## src/rtl/fu_arbiter.sv

```systemverilog
// rtl/fu_arbiter.sv - round-robin arbiter sharing one 16-bit function unit
// Accepts one op at a time, holds FU operands in registers and returns f/z/n to the issuer.
module fu_arbiter #(
   parameter int NREQ    = 2,
   parameter int MUL_LAT = 2
) (
   input  logic                 clk,
   input  logic                 rst,
   input  logic [NREQ-1:0]      req_valid_in,
   output logic [NREQ-1:0]      req_ready_out,
   input  logic [NREQ*16-1:0]   req_a_in,
   input  logic [NREQ*16-1:0]   req_b_in,
   input  logic [NREQ*4-1:0]    req_fs_in,
   output logic [NREQ-1:0]      rsp_valid_out,
   input  logic [NREQ-1:0]      rsp_ready_in,
   output logic [15:0]          rsp_f_out,
   output logic                 rsp_z_out,
   output logic                 rsp_n_out,
   output logic [15:0]          fu_a_out,
   output logic [15:0]          fu_b_out,
   output logic [3:0]           fu_fs_out,
   input  logic [15:0]          fu_f_in,
   input  logic                 fu_z_in,
   input  logic                 fu_n_in,
   output logic                 busy_out
);

   localparam int GW = (NREQ > 1) ? $clog2(NREQ) : 1;
   localparam int CW = $clog2(MUL_LAT + 1);
   localparam logic [3:0] FS_FMUL = 4'b0011;

   typedef enum logic [1:0] {S_IDLE, S_EXEC, S_RESP} state_t;

   state_t          state_q;
   logic [GW-1:0]   rr_q;
   logic [GW-1:0]   gnt_q;
   logic [CW-1:0]   cnt_q;
   logic [NREQ-1:0] rsp_valid_q;
   logic [15:0]     fu_a_q;
   logic [15:0]     fu_b_q;
   logic [3:0]      fu_fs_q;
   logic [15:0]     rsp_f_q;
   logic            rsp_z_q;
   logic            rsp_n_q;

   logic [GW-1:0]   gnt_idx;
   logic            gnt_found;
   logic [15:0]     sel_a;
   logic [15:0]     sel_b;
   logic [3:0]      sel_fs;
   logic [NREQ-1:0] gnt_onehot;
   logic [GW-1:0]   rr_d;

   // Search starts at the rr pointer so the last served requester goes to the back.
   always_comb begin
      int          k;
      logic [GW-1:0] kk;
      k         = 0;
      kk        = '0;
      gnt_found = 1'b0;
      gnt_idx   = '0;
      for (int i = 0; i < NREQ; i++) begin
         k  = (int'(rr_q) + i) % NREQ;
         kk = GW'(k);
         if (!gnt_found && req_valid_in[kk]) begin
            gnt_found = 1'b1;
            gnt_idx   = kk;
         end
      end
   end

   always_comb begin
      sel_a         = '0;
      sel_b         = '0;
      sel_fs        = '0;
      req_ready_out = '0;
      gnt_onehot    = '0;
      for (int j = 0; j < NREQ; j++) begin
         if (gnt_idx == GW'(j)) begin
            sel_a  = req_a_in[j*16 +: 16];
            sel_b  = req_b_in[j*16 +: 16];
            sel_fs = req_fs_in[j*4 +: 4];
         end
         req_ready_out[j] = (state_q == S_IDLE) && !rst && gnt_found && (gnt_idx == GW'(j));
         gnt_onehot[j]    = (gnt_q == GW'(j));
      end
      rr_d = (gnt_q == GW'(NREQ - 1)) ? '0 : gnt_q + 1'b1;
   end

   always_ff @(posedge clk) begin
      if (rst) begin
         state_q     <= S_IDLE;
         rr_q        <= '0;
         gnt_q       <= '0;
         cnt_q       <= '0;
         rsp_valid_q <= '0;
         fu_a_q      <= '0;
         fu_b_q      <= '0;
         fu_fs_q     <= '0;
         rsp_f_q     <= '0;
         rsp_z_q     <= 1'b0;
         rsp_n_q     <= 1'b0;
      end else begin
         case (state_q)
            S_IDLE: begin
               if (gnt_found) begin
                  fu_a_q  <= sel_a;
                  fu_b_q  <= sel_b;
                  fu_fs_q <= sel_fs;
                  gnt_q   <= gnt_idx;
                  cnt_q   <= (sel_fs == FS_FMUL) ? CW'(MUL_LAT) : CW'(1);
                  state_q <= S_EXEC;
               end
            end
            S_EXEC: begin
               if (cnt_q == CW'(1)) begin
                  rsp_f_q     <= fu_f_in;
                  rsp_z_q     <= fu_z_in;
                  rsp_n_q     <= fu_n_in;
                  rsp_valid_q <= gnt_onehot;
                  cnt_q       <= '0;
                  state_q     <= S_RESP;
               end else begin
                  cnt_q <= cnt_q - 1'b1;
               end
            end
            S_RESP: begin
               if (rsp_ready_in[gnt_q]) begin
                  rsp_valid_q <= '0;
                  rr_q        <= rr_d;
                  state_q     <= S_IDLE;
               end
            end
            default: state_q <= S_IDLE;
         endcase
      end
   end

   assign rsp_valid_out = rsp_valid_q;
   assign rsp_f_out     = rsp_f_q;
   assign rsp_z_out     = rsp_z_q;
   assign rsp_n_out     = rsp_n_q;
   assign fu_a_out      = fu_a_q;
   assign fu_b_out      = fu_b_q;
   assign fu_fs_out     = fu_fs_q;
   assign busy_out      = (state_q != S_IDLE);

endmodule
```

## config.mk

```make
export PLATFORM = asap7
export DESIGN_NAME = fu_arbiter
export DESIGN_NICKNAME = d
export VERILOG_FILES = /design/src/rtl/fu_arbiter.sv
export SDC_FILE = /design/constraint.sdc
export NUM_CORES = 1
export LEC_CHECK = 0
export BUFFER_PORTS_ARGS = -buffer_cell BUFx2_ASAP7_75t_R
export CAP_MARGIN = 5
export CORE_UTILIZATION = 45
export CORNER = TC
export DETAILED_ROUTE_END_ITERATION = 10
export PLACE_DENSITY_LB_ADDON = 0.1
export SLEW_MARGIN = 20
export SYNTH_ARGS = -nofsm -noshare
export SYNTH_HDL_FRONTEND = slang
export SYNTH_SLANG_ARGS = --single-unit
```

## constraint.sdc

```tcl
# times in ps, capacitances in fF
create_clock -name clk -period 480 [get_ports clk]
set_clock_uncertainty 20 [all_clocks]
set_input_delay 72 -clock clk [delete_from_list [all_inputs] [get_ports clk]]
set_output_delay 72 -clock clk [all_outputs]
set_load 1 [all_outputs]
```

==> results.toml, run 1 <==
[logic_synthesis]
ys_types = 25
synth_top_area_cell = "DFFHQNx1"
yosysSeqAreaShare_pct = 39.49
synth_flop_cell = "DFFHQNx1"
yosysMostFrequentCell = "INVx1"
synthTopCellsByArea = "DFFHQNx1, OA211x2, NAND2x1, AND3x1, AO21x1"
synth_top_area_share_pct = 39.49
synth_nets = 479
syn_inst = 383
yosysWarnings = 1
syn_area_um2 = 45.78
async_reset_ff_share_pct = 0
ys_top_cells_by_count = "INVx1, DFFHQNx1, OA211x2"
ys_ff_latch = 62
syn_avg_cell_area_um2 = 0.1195

[power_and_ir_drop]
p_comb_share_pct = 26.8
switching_share_pct = 27.67
power.density_mw_per_mm2 = 7346
p_seq_share_pct = 44.5
power.internal_w = 0.0003128
vdd_ir_drop_max_mv = 2.292
leakage_nw = 51.04
clockPowerShare_pct = 28.7
p_switching_w = 0.0001197

[critical_path]
cp-start-kind = "flip-flop"
cp_max_fo = 20
crit_required_ps = 388
crit_family = "simple AND/OR/NAND/NOR gates"
slowest_delay_ps = 63
crit_top_cell = "NAND2x1"
end_kind = "output port"
cp_cell_sequence = "NAND2x1 > BUFx3 > NAND2x1 > OR3x1 > INVx1 > BUFx2"
critPathKind = "flip-flop to output port"
path_depth = 6
cp_data_arrival_time_ps = 295
critPathSlowestCell = "DFFHQNx1"
critical_path_buf_inv_count = 3
reg2regPathDepth = 4

[cts]
insertion_delay_ps = 61
cts.sink_count = 62
cts_max_path_buffers = 2
postCtsSetupBuffers = 0
cts_made_buffers = 9
cts-root-buf = "BUFx2"
ctsHoldBuffers = 0
cts_resized = 0
htreeDepth = 3
clk_pin_slew_ps = 31
cts_tree = "done"

[sta]
tns_ps = 0
period_share_pct = 80.66
tightest_slew_ps = 156.6
setup_viol = 0
maxSlewHeadroom_pct = 51.08
period_needed_ps = 387.2
slew_violations = 0
hold_viol = 0
max_clock_freq_ghz = 2.583
rsz0062_at_grt = "false"

[placed_design]
dp_hpwl_um = 752
io_buffers = 154
gp_congestion = 0.5626
placedCellCount = 585

[floorplan]
core-area_um2 = 100.3
die_y_um = 12.09
row_count = 37
dieArea_um2 = 146.1
start_util_pct = 45.63
ios = 155
die_w_um = 12.09

[global_route]
grt_pass1_wl_um = 1645
grt_pass1_vias = 3836
grt_overflow_total = 0
grt.total_usage_pct = 8.537
grt_max_degree = 73

[finish]
drive_above_1_share_pct = 48.58
nets = 618
fin_cells = 601
syn2layout_area_growth_pct = 28.60
n_antenna_cell = 0

[drt]
drt_iter0_drc = 70
drt_wl_total_um = 1011
drcViolationCount = 0
route.m3.wl_um = 430
viasPerCell = 6.196
wl_m2_um = 379
antenna_left = 0
wl_m4_um = 116
wl_per_cell_um = 1.682
dr.max_layer_used = "M5"
num_vias = 3724
firstDrtPassIters = 4

[worst_hold_path]
hold_path_depth = 2
hold_class = "primary input to flip-flop"

[outcome]
status = "complete, no violations"

[job]
drv_cap = 0
worst reg2reg max path: cells and delay by family (launching register included):
| family | cells | stage delay, ps |
|---|---|---|
| simple gates | 1 | 39 |
| buf+inv | 1 | 46 |
| compound gates | 2 | 111 |
| flops | 1 | 101 |
metal layers:
layer	global-route usage, %	up-vias
M1	-	1553
M2	16.51	1836
M3	15.46	243
M4	5.188	92
M5	5.366	0
M6	0	0
M7	0	-
stage by stage:
step                util, %  setup WS, ps  cell area [um^2]  total power, W  hold slack (ps)
finish                58.67         92.82             58.87       0.0004325            10.68
global route          58.67         73.86             58.87       0.0004480            2.538
CTS                   58.67         89.18             58.87       0.0004355            6.836
detailed placement    56.76         136.5             56.95       0.0003153            42.47
global placement      56.76         137.4             56.95       0.0003149            42.82
floorplan                 -         179.6             45.78       0.0002803            39.43
cells by family after synthesis:
logic type	count (synthesis)	synth area share, %
AO/OA/AOI/OAI	105	24.84
flip-flops	62	39.49
AND/OR/NAND/NOR	116	22.93
buffers and inverters	100	12.74
layout by cell type (no fill, tap or decap), types with 2 or more instances in the layout:
cell type  instances
OR4x1              2
AO221x1            2
AOI21x1            4
BUFx3              5
AO21x1            37
OR3x1              6
BUFx2            164
DFFHQNx1          62
OAI21x1            2
INVx1             67
OA211x2           57
BUFx4f             3
AND2x2             2
OR2x2             19
BUFx10             2
NAND2x1           42
NOR2x1             3
AND3x1            38
AOI211x1           2
cell type report:
cell class	instances	area (um^2)
Clock buffer	16	1.925
Tap cell	74	2.158
Sequential cell	62	18.08
Fill cell	623	41.47
Inverter	68	3.033
Timing Repair Buffer	160	11.81
Multi-Input combinational cell	221	21.87
power groups by stage:
stage	clock, W	sequential [W]	combinational (W)
global placement	0	0.000199	0.000116
global route	0.000131	0.000193	0.000123
CTS	0.000126	0.000192	0.000117
detailed placement	0	0.000199	0.000116
finish	0.000124	0.000192	0.000116
floorplan	0	0.000196	0.0000841
worst paths after layout:
path	slack (ps)	start	endpoint
worst max-delay path	93	rr_q	req_ready_out[1]
worst min-delay path	11	rst	rsp_valid_out[1]
worst max register to register	152	state_q[1]	fu_fs_out[3]
worst min register to register	43	cnt_q[1]	state_q[0]
sequential cells by signal, summed over array words and instances (netlist names):
name / count
fu_a_out: 16
fu_b_out: 16
rsp_f_out: 16
fu_fs_out: 4
cnt_q: 2
rsp_valid_out: 2
state_q: 2
gnt_q: 1
rr_q: 1
rsp_n_out: 1
rsp_z_out: 1
Power figures use the tool's default switching activity.
==> run 2: changes to the inputs <==
--- a/config.mk
+++ b/config.mk
@@ -5,6 +5,7 @@
 export SDC_FILE = /design/constraint.sdc
 export NUM_CORES = 1
 export LEC_CHECK = 0
+export ABC_AREA = 1
 export BUFFER_PORTS_ARGS = -buffer_cell BUFx2_ASAP7_75t_R
 export CAP_MARGIN = 5
 export CORE_UTILIZATION = 45
==> constraint.sdc (replaced) <==
# times in ps, capacitances in fF
create_clock -name clk -period 390 [get_ports clk]
set_clock_uncertainty 20 [all_clocks]
set_input_delay 58.5 -clock clk [delete_from_list [all_inputs] [get_ports clk]]
set_output_delay 58.5 -clock clk [all_outputs]
set_load 1 [all_outputs]
==> run 2 against run 1 <==
  * Cell area increased by 5.8%
  * Combinational power increased by 66%
  * Register-to-register slack got worse by 84 ps
  * Power increased by 26%
  * Core utilization increased by 6.9 points
  * First-iteration DRC count increased by 36%
  * Synthesized cell count decreased by 11%
  * Critical path type unchanged
  * Largest cell class unchanged
==> results.toml, run 2 <==
[sta]
max_clock_freq_ghz = 2.843
slew_violations = 0
tns_ps = 0
tightest_slew_ps = 124.5
setup_viol = 0
maxSlewHeadroom_pct = 61.08
rsz0062_at_grt = "false"
period_share_pct = 90.20
period_needed_ps = 351.8
hold_viol = 0

[finish]
fin_cells = 653
final_cell_mix = "BUFx2, INVx1, DFFHQNx1"
nets = 673
n_antenna_cell = 0
post-route-util_pct = 65.56
final_common_cell = "BUFx2"
fillCellCount = 577
drive_above_1_share_pct = 54.04
syn2layout_area_growth_pct = 42.73

[drt]
antenna_left = 0
wl_per_cell_um = 1.505
viasPerCell = 5.625
num_vias = 3673
drt_wl_total_um = 983
drcViolationCount = 0
firstDrtPassIters = 4
drt_iter0_drc = 95

[logic_synthesis]
synth_top_area_share_pct = 41.43
syn_inst = 340
ys_top_cells_by_count = "INVx1, DFFHQNx1, OA21x2"
yosysSeqAreaShare_pct = 41.43
synth_top_area_cell = "DFFHQNx1"
synth_nets = 436
synthTopCellsByArea = "DFFHQNx1, AOI22x1, INVx1, OAI21x1, OA21x2"
yosysMostFrequentCell = "INVx1"
syn_area_um2 = 43.64
syn_avg_cell_area_um2 = 0.1283
async_reset_ff_share_pct = 0
ys_types = 25
yosysWarnings = 1
ys_ff_latch = 62
synth_flop_cell = "DFFHQNx1"

[placed_design]
gp_congestion = 0.5191
placedCellCount = 555
io_buffers = 154
dp_hpwl_um = 747

[critical_path]
slowest_delay_ps = 70
cp_data_arrival_time_ps = 273
critPathKind = "flip-flop to output port"
path_depth = 5
crit_required_ps = 312
cp_max_fo = 12
crit_top_cell = "NAND2x2"
cp_cell_sequence = "NAND2x2 > NAND2x2 > INVx2 > AND3x4 > BUFx2"
rrSetupSlack_ps = 68
critical_path_buf_inv_count = 2
end_kind = "output port"
critPathSlowestCell = "DFFHQNx1"
cp-start-kind = "flip-flop"
reg2regPathDepth = 7
crit_family = "simple AND/OR/NAND/NOR gates"

[power_and_ir_drop]
power.internal_w = 0.0003760
switching_share_pct = 31.13
power.density_mw_per_mm2 = 8765
vdd_ir_drop_max_mv = 2.622
p_switching_w = 0.0001699
p_seq_share_pct = 44.6
p_comb_share_pct = 35.3
clockPowerShare_pct = 20.1
leakage_nw = 57.18

[global_route]
grt_max_degree = 24
grt_pass1_wl_um = 1577
grt_overflow_total = 0
grt.total_usage_pct = 8.810
grt_pass1_vias = 3808

[floorplan]
start_util_pct = 45.93
dieArea_um2 = 140.4
row_count = 36
die_y_um = 11.85
ios = 155
die_w_um = 11.85
core-area_um2 = 95.00

[cts]
postCtsSetupBuffers = 0
insertion_delay_ps = 61
ctsHoldBuffers = 83
cts_made_buffers = 9
cts-root-buf = "BUFx2"
cts.sink_count = 62
cts_resized = 0
cts_tree = "done"
cts_max_path_buffers = 2
clk_pin_slew_ps = 30
htreeDepth = 3

[worst_hold_path]
hold_class = "primary input to flip-flop"
hold_path_depth = 4

[outcome]
status = "complete, no violations"

[job]
drv_cap = 0
==> run 2: changes by cell type after synthesis, moves of 32 or more <==
cell,delta
NAND2x1,-32
OA211x2,-57
INVx1,+32
OA21x2,+38
OAI21x1,+34
AND3x1,-37
==> run 2: power by group through the flow <==
stage / combinational [W] / sequential (W) / clock [W]
2_1_floorplan: 0.000126 / 0.000251 / 0
3_3_place_gp: 0.000170 / 0.000252 / 0
3_5_place_dp: 0.000171 / 0.000252 / 0
4_1_cts: 0.000194 / 0.000243 / 0.000112
5_1_grt: 0.000204 / 0.000245 / 0.000118
6_report: 0.000193 / 0.000243 / 0.000110
==> run 2: worst reg2reg max path: stages, from the launching register on <==
cell	delay, ps
DFFHQNx1	70
NAND2x2	39
NAND2x2	16
INVx2	15
AND3x4	41
INVx2	58
OAI21x1	30
BUFx2	22
==> run 2: routing by layer <==
layer | share of wire, % | GRT usage (%) | vias up | wire (um)
M3 | 44 | 16.63 | 224 | 430
M6 | 0 | 0 | 0 | 0
M1 | - | - | 1548 | -
M5 | 8.5 | 4.518 | 0 | 84
M7 | 0 | 0 | - | 0
M2 | 36 | 17.92 | 1807 | 353
M4 | 12 | 4.507 | 94 | 115
==> run 2: logic make-up after synthesis <==
group / synth area share [%]
AO/OA/AOI/OAI: 34.08
buffers and inverters: 16.30
flip-flops: 41.43
AND/OR/NAND/NOR: 8.186
==> run 2: cell type report <==
type | instances | area, um^2 | area share, %
repair buffers | 242 | 17.77 | 28.53
multi-input cells | 158 | 18.44 | 29.61
clock buffers | 15 | 1.268 | 2.037
well taps | 72 | 2.100 | 3.371
flip-flops and latches | 62 | 18.08 | 29.03
inverters | 104 | 4.622 | 7.420
==> run 2: path summary, 6_finish.rpt <==
path,start,endpoint
worst max-delay path,rr_q,req_ready_out[1]
worst min-delay path,req_b_in[13],fu_b_out[13]
worst max register to register,rr_q,fu_b_out[5]
worst min register to register,rr_q,rr_q
==> run 2: stage by stage <==
| step | power, W | hold slack [ps] | cell area (um^2) | setup slack (ps) |
|---|---|---|---|---|
| 2_1_floorplan | 0.0003774 | 40.66 | 43.64 | 123.2 |
| 3_3_place_gp | 0.0004216 | 43.00 | 54.97 | 83.35 |
| 3_5_place_dp | 0.0004226 | 43.81 | 54.97 | 80.63 |
| 4_1_cts | 0.0005490 | 5.405 | 62.29 | 35.18 |
| 5_1_grt | 0.0005662 | 2.080 | 62.29 | 22.61 |
| 6_report | 0.0005460 | 8.339 | 62.29 | 38.21 |
==> run 3: changes to the inputs <==
--- a/config.mk
+++ b/config.mk
@@ -11,6 +11,7 @@
 export CORE_UTILIZATION = 45
 export CORNER = TC
 export DETAILED_ROUTE_END_ITERATION = 10
+export GPL_TIMING_DRIVEN = 0
 export PLACE_DENSITY_LB_ADDON = 0.1
 export SLEW_MARGIN = 20
 export SYNTH_ARGS = -nofsm -noshare
==> run 3 against run 2 <==
  * Critical path depth rose by 1
  * First-iteration DRC count down 63%
  * Highest routed layer unchanged
  * Largest power group unchanged
  * Non-clock buffer count is 9 higher
  * Clock-buffer cell count unchanged
  * Combinational power rose by 7%
  * Sequential power is essentially flat
  * Register-to-register slack better by 30 ps
  * Worst hold slack gained 0.36 ps
  * Cell count grew 1.4%
  * Sequential share of layout area down 0.84 points
  * Power rose by 2.7%
  * Maximum frequency down 2.8%
==> results.toml, run 3 (same netlist as run 2, synthesis figures left out) <==
[sta]
period_share_pct = 92.79
maxSlewHeadroom_pct = 75.96
slew_violations = 0
hold_viol = 0
tightest_slew_ps = 76.93
fin_hold_ws_ps = 8.704
period_needed_ps = 361.9
setup_viol = 0
tns_ps = 0
rsz0062_at_grt = "false"
max_clock_freq_ghz = 2.763

[finish]
final_common_cell = "BUFx2"
final_cell_mix = "BUFx2, INVx1, DFFHQNx1"
n_antenna_cell = 0
syn2layout_area_growth_pct = 46.98
nets = 682
drive_above_1_share_pct = 54.75
fin_cells = 662

[job]
drv_cap = 0

[global_route]
grt_overflow_total = 0
grt_pass1_vias = 3872
grt.total_usage_pct = 9.106
grt_max_degree = 11
grt_pass1_wl_um = 1634

[cts]
cts_tree = "done"
cts_max_path_buffers = 2
cts.sink_count = 62
postCtsSetupBuffers = 0
cts-root-buf = "BUFx2"
cts_resized = 0
insertion_delay_ps = 61
cts_made_buffers = 9
clk_pin_slew_ps = 30
htreeDepth = 3

[worst_hold_path]
hold_class = "primary input to flip-flop"

[critical_path]
cp_max_fo = 10
crit_required_ps = 312
cp_data_arrival_time_ps = 283
critPathKind = "flip-flop to output port"
cp-start-kind = "flip-flop"
end_kind = "output port"

[placed_design]
placedCellCount = 564
io_buffers = 152
gp_congestion = 0.5195
dp_hpwl_um = 747.6

[floorplan]
row_count = 36
start_util_pct = 45.93
die_y_um = 11.85
die_w_um = 11.85
dieArea_um2 = 140.4
ios = 155
core-area_um2 = 95.00

[power_and_ir_drop]
leakage_nw = 61.09
power_w = 0.0005605
power.density_mw_per_mm2 = 8738
vdd_ir_drop_max_mv = 2.877

[outcome]
status = "complete, no violations"

[drt]
wl_per_cell_um = 1.515
route.m3.wl_um = 429
antenna_left = 0
num_vias = 3676
viasPerCell = 5.553
wl_m4_um = 109
wl_m2_um = 376
drt_wl_total_um = 1003
firstDrtPassIters = 3
drcViolationCount = 0
drt_iter0_drc = 35
==> run 3: changes by cell type in the layout (fill, tap and decap cells not counted) <==
cell     before  now
BUFx12f       0    5
BUFx2       248  249
BUFx3         4    3
BUFx4f        4    5
BUFx6f        1    4
==> run 3: layout make-up <==
class	instances	area, um^2
multi-input combinational	158	18.44
timing repair buffer	235	17.13
tap	72	2.100
sequential	62	18.08
clock buffer	15	1.268
inverter	104	4.622
fill	546	30.87
buffer	16	2.493
==> run 3: critical path, cell delays in order (launching register included) <==
cell and delay [ps]:
DFFHQNx1 71, NAND2x2 39, NAND2x2 16, INVx2 15, AND3x4 30, BUFx6f 24
BUFx2 23
==> run 3: repair_timing <==
item | in CTS | in global routing
endpoints found under the setup margin | 0 | 0
endpoints found under the hold margin | 52 | 0
hold buffers | 83 | 0
==> run 3: through the flow <==
stage	cell area [um^2]	setup WS [ps]	util (%)
after CTS	64.14	25.72	67.51
final	64.14	28.14	67.51
after global placement	56.82	87.64	59.81
after global routing	64.14	11.88	67.51
after detailed placement	56.82	86.80	59.81
after floorplan	43.64	123.2	-
==> run 3: report_power, final <==
group | switching, W | internal (W) | total, W
Sequential | 0.0000102 | 0.000233 | 0.000243
Combinational | 0.0000989 | 0.000107 | 0.000206
Clock | 0.0000649 | 0.0000465 | 0.000111
Total | 0.000174 | 0.000386 | 0.000560
==> run 3: worst paths after layout <==
path | start | to | slack, ps | cells past startpoint
min reg2reg | fu_fs_out[3] | fu_fs_out[3] | 43 | 2
max reg2reg | rr_q | fu_b_out[12] | 98 | 8
max | rr_q | req_ready_out[1] | 28 | 6
min | req_b_in[7] | fu_b_out[7] | 9 | 4
==> run 3: routing by layer <==
layer	track usage, %	up-vias	part of all wire [%]
M2	19.44	1801	37
M7	0	-	0
M5	5.000	0	8.7
M1	-	1566	-
M6	0	0	0
M3	16.94	210	43
M4	3.664	99	11
